## src/rtl/readout_pkg.sv

```systemverilog
// Shared types and group geometry for the pixel-array readout sequencer.
package readout_pkg;

    typedef enum logic [2:0] {
        ST_IDLE,
        ST_WR_LO,
        ST_WR_HI,
        ST_DRAIN,
        ST_DONE
    } state_t;

    // A group fills the 4-row buffer in two writes of two rows each.
    localparam int GROUP_ROWS     = 4;
    localparam int ROWS_PER_WRITE = 2;

endpackage

```

## src/rtl/readout_sequencer_group_counter.sv

```systemverilog
// Group index counter for one frame: clears, increments and flags the last group.
module group_counter #(
    parameter int NUM_GROUPS = 2,
    parameter int CNT_W      = 1
) (
    input  logic             clk,
    input  logic             reset,
    input  logic             clear,
    input  logic             inc,
    output logic [CNT_W-1:0] count,
    output logic             last
);

    logic [CNT_W-1:0] count_reg;

    assign count = count_reg;
    assign last  = (count_reg == CNT_W'(NUM_GROUPS - 1));

    // Increment saturates at the last group so the index never wraps mid-frame.
    always_ff @(posedge clk) begin
        if (reset || clear) begin
            count_reg <= '0;
        end else if (inc && !last) begin
            count_reg <= count_reg + 1'b1;
        end
    end

endmodule

```

## src/rtl/readout_sequencer.sv

```systemverilog
// Row-pair readout sequencer filling a 4-row buffer per group, with a drain handshake.
// Optional abort input is enabled by defining READOUT_ABORT_EN.
module readout_sequencer #(
    parameter int NUM_ROWS = 8,
    parameter int ADDR_W   = $clog2(NUM_ROWS)
) (
    input  logic              clk,
    input  logic              reset,
    input  logic              start,
    input  logic              out_ready,
`ifdef READOUT_ABORT_EN
    input  logic              abort,
`endif
    output logic [ADDR_W-1:0] row_addr,
    output logic              buf_sel,
    output logic              buf_we,
    output logic              out_valid,
    output logic              busy,
    output logic              frame_done
);
    import readout_pkg::*;

    localparam int NUM_GROUPS = NUM_ROWS / GROUP_ROWS;
    localparam int CNT_W      = (NUM_GROUPS > 1) ? $clog2(NUM_GROUPS) : 1;

    state_t            state_reg;
    logic [CNT_W-1:0]  g;
    logic              g_last;
    logic              g_clear;
    logic              g_inc;
    logic              abort_req;
    logic [ADDR_W-1:0] row_base;

`ifdef READOUT_ABORT_EN
    assign abort_req = abort && (state_reg != ST_IDLE);
`else
    assign abort_req = 1'b0;
`endif

    group_counter #(
        .NUM_GROUPS (NUM_GROUPS),
        .CNT_W      (CNT_W)
    ) u_group_counter (
        .clk   (clk),
        .reset (reset),
        .clear (g_clear),
        .inc   (g_inc),
        .count (g),
        .last  (g_last)
    );

    always_comb begin
        g_clear = 1'b0;
        g_inc   = 1'b0;
        if (abort_req) begin
            g_clear = 1'b1;
        end else begin
            case (state_reg)
                ST_IDLE:  g_clear = start;
                ST_DRAIN: g_inc   = out_ready && !g_last;
                ST_DONE:  g_clear = 1'b1;
                default:  ;
            endcase
        end
    end

    always_ff @(posedge clk) begin
        if (reset) begin
            state_reg <= ST_IDLE;
        end else if (abort_req) begin
            state_reg <= ST_IDLE;
        end else begin
            case (state_reg)
                ST_IDLE:  if (start) state_reg <= ST_WR_LO;
                ST_WR_LO: state_reg <= ST_WR_HI;
                ST_WR_HI: state_reg <= ST_DRAIN;
                ST_DRAIN: if (out_ready) state_reg <= g_last ? ST_DONE : ST_WR_LO;
                ST_DONE:  state_reg <= ST_IDLE;
                default:  state_reg <= ST_IDLE;
            endcase
        end
    end

    // Outputs depend only on registered state and group index.
    assign row_base = ADDR_W'(32'(g) * GROUP_ROWS);

    always_comb begin
        row_addr   = '0;
        buf_sel    = 1'b0;
        buf_we     = 1'b0;
        out_valid  = 1'b0;
        frame_done = 1'b0;
        busy       = (state_reg != ST_IDLE);
        case (state_reg)
            ST_WR_LO: begin
                buf_we   = 1'b1;
                row_addr = row_base;
            end
            ST_WR_HI: begin
                buf_we   = 1'b1;
                buf_sel  = 1'b1;
                row_addr = row_base + ADDR_W'(ROWS_PER_WRITE);
            end
            ST_DRAIN: out_valid  = 1'b1;
            ST_DONE:  frame_done = 1'b1;
            default:  ;
        endcase
    end

endmodule

```

## config.mk

```make
export PLATFORM = ihp-sg13g2
export DESIGN_NAME = readout_sequencer
export DESIGN_NICKNAME = d
export VERILOG_FILES = /design/src/rtl/readout_pkg.sv /design/src/rtl/readout_sequencer_group_counter.sv /design/src/rtl/readout_sequencer.sv
export SDC_FILE = /design/constraint.sdc
export NUM_CORES = 1
export LEC_CHECK = 0
export BUFFER_PORTS_ARGS = -buffer_cell sg13g2_buf_2
export CORE_AREA = 22 22 85 88
export DETAILED_ROUTE_END_ITERATION = 10
export DIE_AREA = 0 0 107 110
export PLACE_DENSITY = 0.31
export SYNTH_ARGS = -nofsm -noshare
export SYNTH_HDL_FRONTEND = slang
export SYNTH_SLANG_ARGS = --single-unit
```

## constraint.sdc

```tcl
create_clock -name clk -period 0.8 [get_ports clk]
set_input_delay 0.16 -clock clk [delete_from_list [all_inputs] [get_ports clk]]
set_output_delay 0.16 -clock clk [all_outputs]
set_load 0.02 [all_outputs]
```

# Yosys cells after proc, flatten, opt, wreduce, memory -nomap -nowiden

Index checks and enable logic that the tools add are counted.

Register bits after elaboration: 4

Reduce and logical (&&, ||, !) cells: 8
Mux-type cells: 11
Add/sub/neg operators: 2
Eq/ne operators: 6

Operator list:

| operator                                      | number |
|---|---|
| case mux 3 bit (4 select lines)               | 1 |
| two-way mux 3 bit                             | 3 |
| == test 3 x 2 -> 1 bit, second input constant | 2 |
| case mux 3 bit (2 select lines)               | 1 |
| two-way mux 1 bit                             | 5 |
| != test 2 bit, second input constant          | 2 |
| adder 3 x 2 -> 3 bit, second input constant   | 1 |
| == test 3 x 1 -> 1 bit, second input constant | 1 |
| == test 3 bit, second input constant          | 1 |
| logical NOT 3 bit                             | 1 |
| nonzero test 3 bit                            | 1 |
| logical AND 1 bit                             | 2 |
| case mux 1 bit (2 select lines)               | 1 |
| AND reduction 2 bit                           | 1 |
| OR reduction 2 bit                            | 1 |
| adder 1 bit, second input constant            | 1 |
| logical NOT 1 bit                             | 1 |
| logical OR 1 bit                              | 1 |

# Depth between registers and ports, before layout

Depth in word-level cells: 4
Depth in mapped cells: 3
Gate-level depth less buffers: 3

# By module

A second synthesis with hierarchy kept.

Cells, all modules: 34
Area total of the unflattened synthesis: 482.6 um^2

By module, submodules not included:

| module            | sequential area each (um^2) | cells each | area an instance (um^2) | times used |
|---|---|---|---|---|
| readout_sequencer | 147.0                       | 29         | 391.9                   | 1 |
| group_counter     | 49.0                        | 5          | 90.7                    | 1 |

# Worst setup path before layout

OpenSTA, ideal clock, no wires.

Path type: reg-to-output
Start point: register state_reg[1]
End point: output row_addr[1]
Arrival time: 0.710 ns
Stages on the path, launching flop included: 4
Path slack: -0.070 ns
Cells stage by stage: dfrbpq_1 inv_1 nor3_1 buf_1

Longest elaborated chain between the ends: 2
Elaborated cells between the ends (all ways): 3
Those cells by class: 2 x eq/ne; 1 x mux

RTL lines:

| element                                                          | line                    | source |
|---|---|---|
| from (decl)                                                      | readout_sequencer.sv:26 | `state_t state_reg;` |
| from (signal assigned)                                           | readout_sequencer.sv:77 | `ST_DRAIN: if (out_ready) state_reg <= g_last ? ST_DONE : ST_WR_LO;` |
| == test 3 x 2 -> 1 bit or == test 3 x 1 -> 1 bit (tied branches) | readout_sequencer.sv:94 | `case (state_reg)` |
| case mux 3 bit (2 select lines) *                                | readout_sequencer.sv:94 |  |
| to (decl)                                                        | readout_sequencer.sv:14 | `output logic [ADDR_W-1:0] row_addr,` |

Every way passes the cells marked *; elsewhere a longest branch is shown, timed or not.

# Final worst setup path

Start point: register state_reg[0]
End point: output row_addr[2]

The elaborated chain is that of the path after synthesis.

==> flow_summary.ini <==
[sta]
finalSetupTns_ns = -0.127
setup_ws_ns = -0.0482
fin_crit_sh_pct = 106
clock_skew_ns = 0.00222
drv_fanout = 0
clock.fmax_ghz = 1.18
final_max_slew_viol_count = 0
setup_viol = 4
slew_headroom_pct = 96.0
rsz0062_at_grt = yes
fin_crit_ns = 0.848
hold_violations = 0
tightestPinTransition_ns = 0.0998

[outcome]
status = finished with violations
violations = setup timing

[synthesis]
yosysTopAreaCell = dfrbpq_1
yosys-top-cells-count = nor2_1 (5), dfrbpq_1 (4), nor2b_1 (3)
yosysMostFrequentCell = nor2_1
yosysUniqueCellTypes = 17
ys_seq_area_share_pct = 43.9
ys_seq_elements = 4
yosysWarnings = 1
avgSynthCellArea_sq_um = 14.4
ys.flop_type = dfrbpq_1
syn_inst = 31
synth_area_sq_um = 446
synth_area_leaders = dfrbpq_1 (44%), nor2_1 (8.1%), nor2b_1 (6.1%)
yosysTopAreaCellShare_pct = 43.9

[cts]
cts_tree = done
cts_num_sinks = 4
clk_pin_slew_ns = 0.03
cts_buffers = 3
clock-root-buffer = buf_2
holdBufCountCts = 0
ctsLongestPathBuffers = 2
ctsHtreeMaxLevel = 1
clock_latency_ns = 0.14

[route]
wl_metal4_microns = 0
routedWlPerCell_microns = 20.9
drt-metal2-wl_microns = 463
vias = 242
drt_iter0_drc = 6
drc_errors = 0
ant_nets = 0
wl_microns = 1060
vias_per_cell = 4.75
first_pass_iters = 2
route.metal3.wl_microns = 600

[grt]
track_usage_pct = 1.32
first_global_vias = 253
antenna_found_initial = 0
grt_overflow = 0
grt_first_pass_wirelength_microns = 1480
grt_max_degree = 9

[place]
gp_congestion = 0.472
dp_slack_ns = 0.0379
port_buffers = 10
dpl.hpwl_microns = 832

[die]
dieArea_sq_um = 11800
rows = 17
initial_utilization_pct = 11.0
die_y_microns = 110
core_area_sq_um = 4040
ios = 12
tap_cells = 0
die-width_microns = 107

[worst_setup_path]
r2r_end = u_group_counter.count$_SDFFE_PP0P_
rrSetupSlack_ns = 0.03
regToRegStartpoint = state_reg[1]$_SDFFE_PP0P_
crit_type = reg2out
arrival_ns = 0.69
required_ns = 0.64
cp_max_fo = 5
reg2reg_depth = 4
cp-start-kind = register
cp-end-kind = output pin

[power]
p_leak_nw = 212
power_density_nw_per_um2 = 832
ir_drop_mv = 3.73
power_mw = 0.562

[cells_and_area]
synthToLayoutAreaGrowth_pct = 51.2
drive_above_1_share_pct = 49.0
final_nets = 57
largest_reg_flops = 3
n_antenna_cell = 0
fillers = 309

[run]
drv_cap = 0

[min_path]
hold_depth = 2
min_to = u_group_counter.count$_SDFFE_PP0P_
hp-class = in2reg
hold_start = reset
-- cell type report --
class                           instances  area (sq um)  area share (%)
Sequential cell                         4           201            29.8
Multi-Input combinational cell         21           232            34.4
Clock buffer                            3          27.2            4.03
Timing Repair Buffer                   16           165            24.5
Inverter                                2          12.7            1.88
Tie cell                                5          36.3            5.38
-- where the power goes --
| part | switching [mW] | internal [mW] | total [mW] |
|---|---|---|---|
| sequential | 0.00923 | 0.289 | 0.298 |
| combinational | 0.0671 | 0.0708 | 0.138 |
| clock | 0.0526 | 0.0731 | 0.126 |
-- critical path, stage by stage (launching register included) --
cell and delay (ns):
dfrbpq_2 0.20, xnor2_1 0.10, nor2_2 0.06, and2_1 0.11, buf_8 0.08
-- what timing repair did --
item                                    CTS  global route
pin swaps                                 3             1
setup buffers                             3             2
resized for setup                         6             4
endpoints found under the setup margin    7             8
-- per-layer routing --
metal / part of all wire, % / track usage, %
Metal4: 0 / 0
Metal2: 44 / 2.08
Metal3: 56 / 3.06
Metal5: 0 / 0
-- stage by stage --
stage,instances,hold slack (ns),instance area (sq um),util (%)
floorplan,34,0.218,479,-
global placement,43,0.319,562,13.9
detailed placement,43,0.311,562,13.9
CTS,49,0.162,642,15.9
global route,51,0.163,675,16.7
finish,51,0.166,675,16.7
-- layout by cell type, fill, tap and decap left out, types with 2 or more instances in the layout --
master	netlist	layout
buf_2	0	12
buf_1	2	5
tiehi	1	4
nor2_1	5	3
nor2b_1	3	3
dfrbpq_2	0	3
nor2_2	0	2
nor3_2	0	2
and2_1	2	2
buf_8	0	2
-- worst max path at each step --
| stage | start | to | cells past startpoint |
|---|---|---|---|
| floorplan | state_reg[1]$_SDFFE_PP0P_ | row_addr[1] | 3 |
| global placement | state_reg[0]$_SDFFE_PP0P_ | frame_done | 3 |
| detailed placement | state_reg[0]$_SDFFE_PP0P_ | frame_done | 3 |
| CTS | state_reg[0]$_SDFFE_PP0P_ | row_addr[2] | 4 |
| global route | state_reg[1]$_SDFFE_PP0P_ | row_addr[2] | 4 |
| finish | state_reg[0]$_SDFFE_PP0P_ | row_addr[2] | 4 |
-- logic make-up (layout without fill, tap and decap cells) --
logic type	after synthesis	count (layout)	synth area share, %
compound gates	1	1	2.43
other cells	2	5	3.25
simple gates	19	19	41.5
buf+inv	4	21	5.69
xor+xnor	1	1	3.25
flops	4	4	43.9
Note: power is estimated with default switching activity, not from simulation.
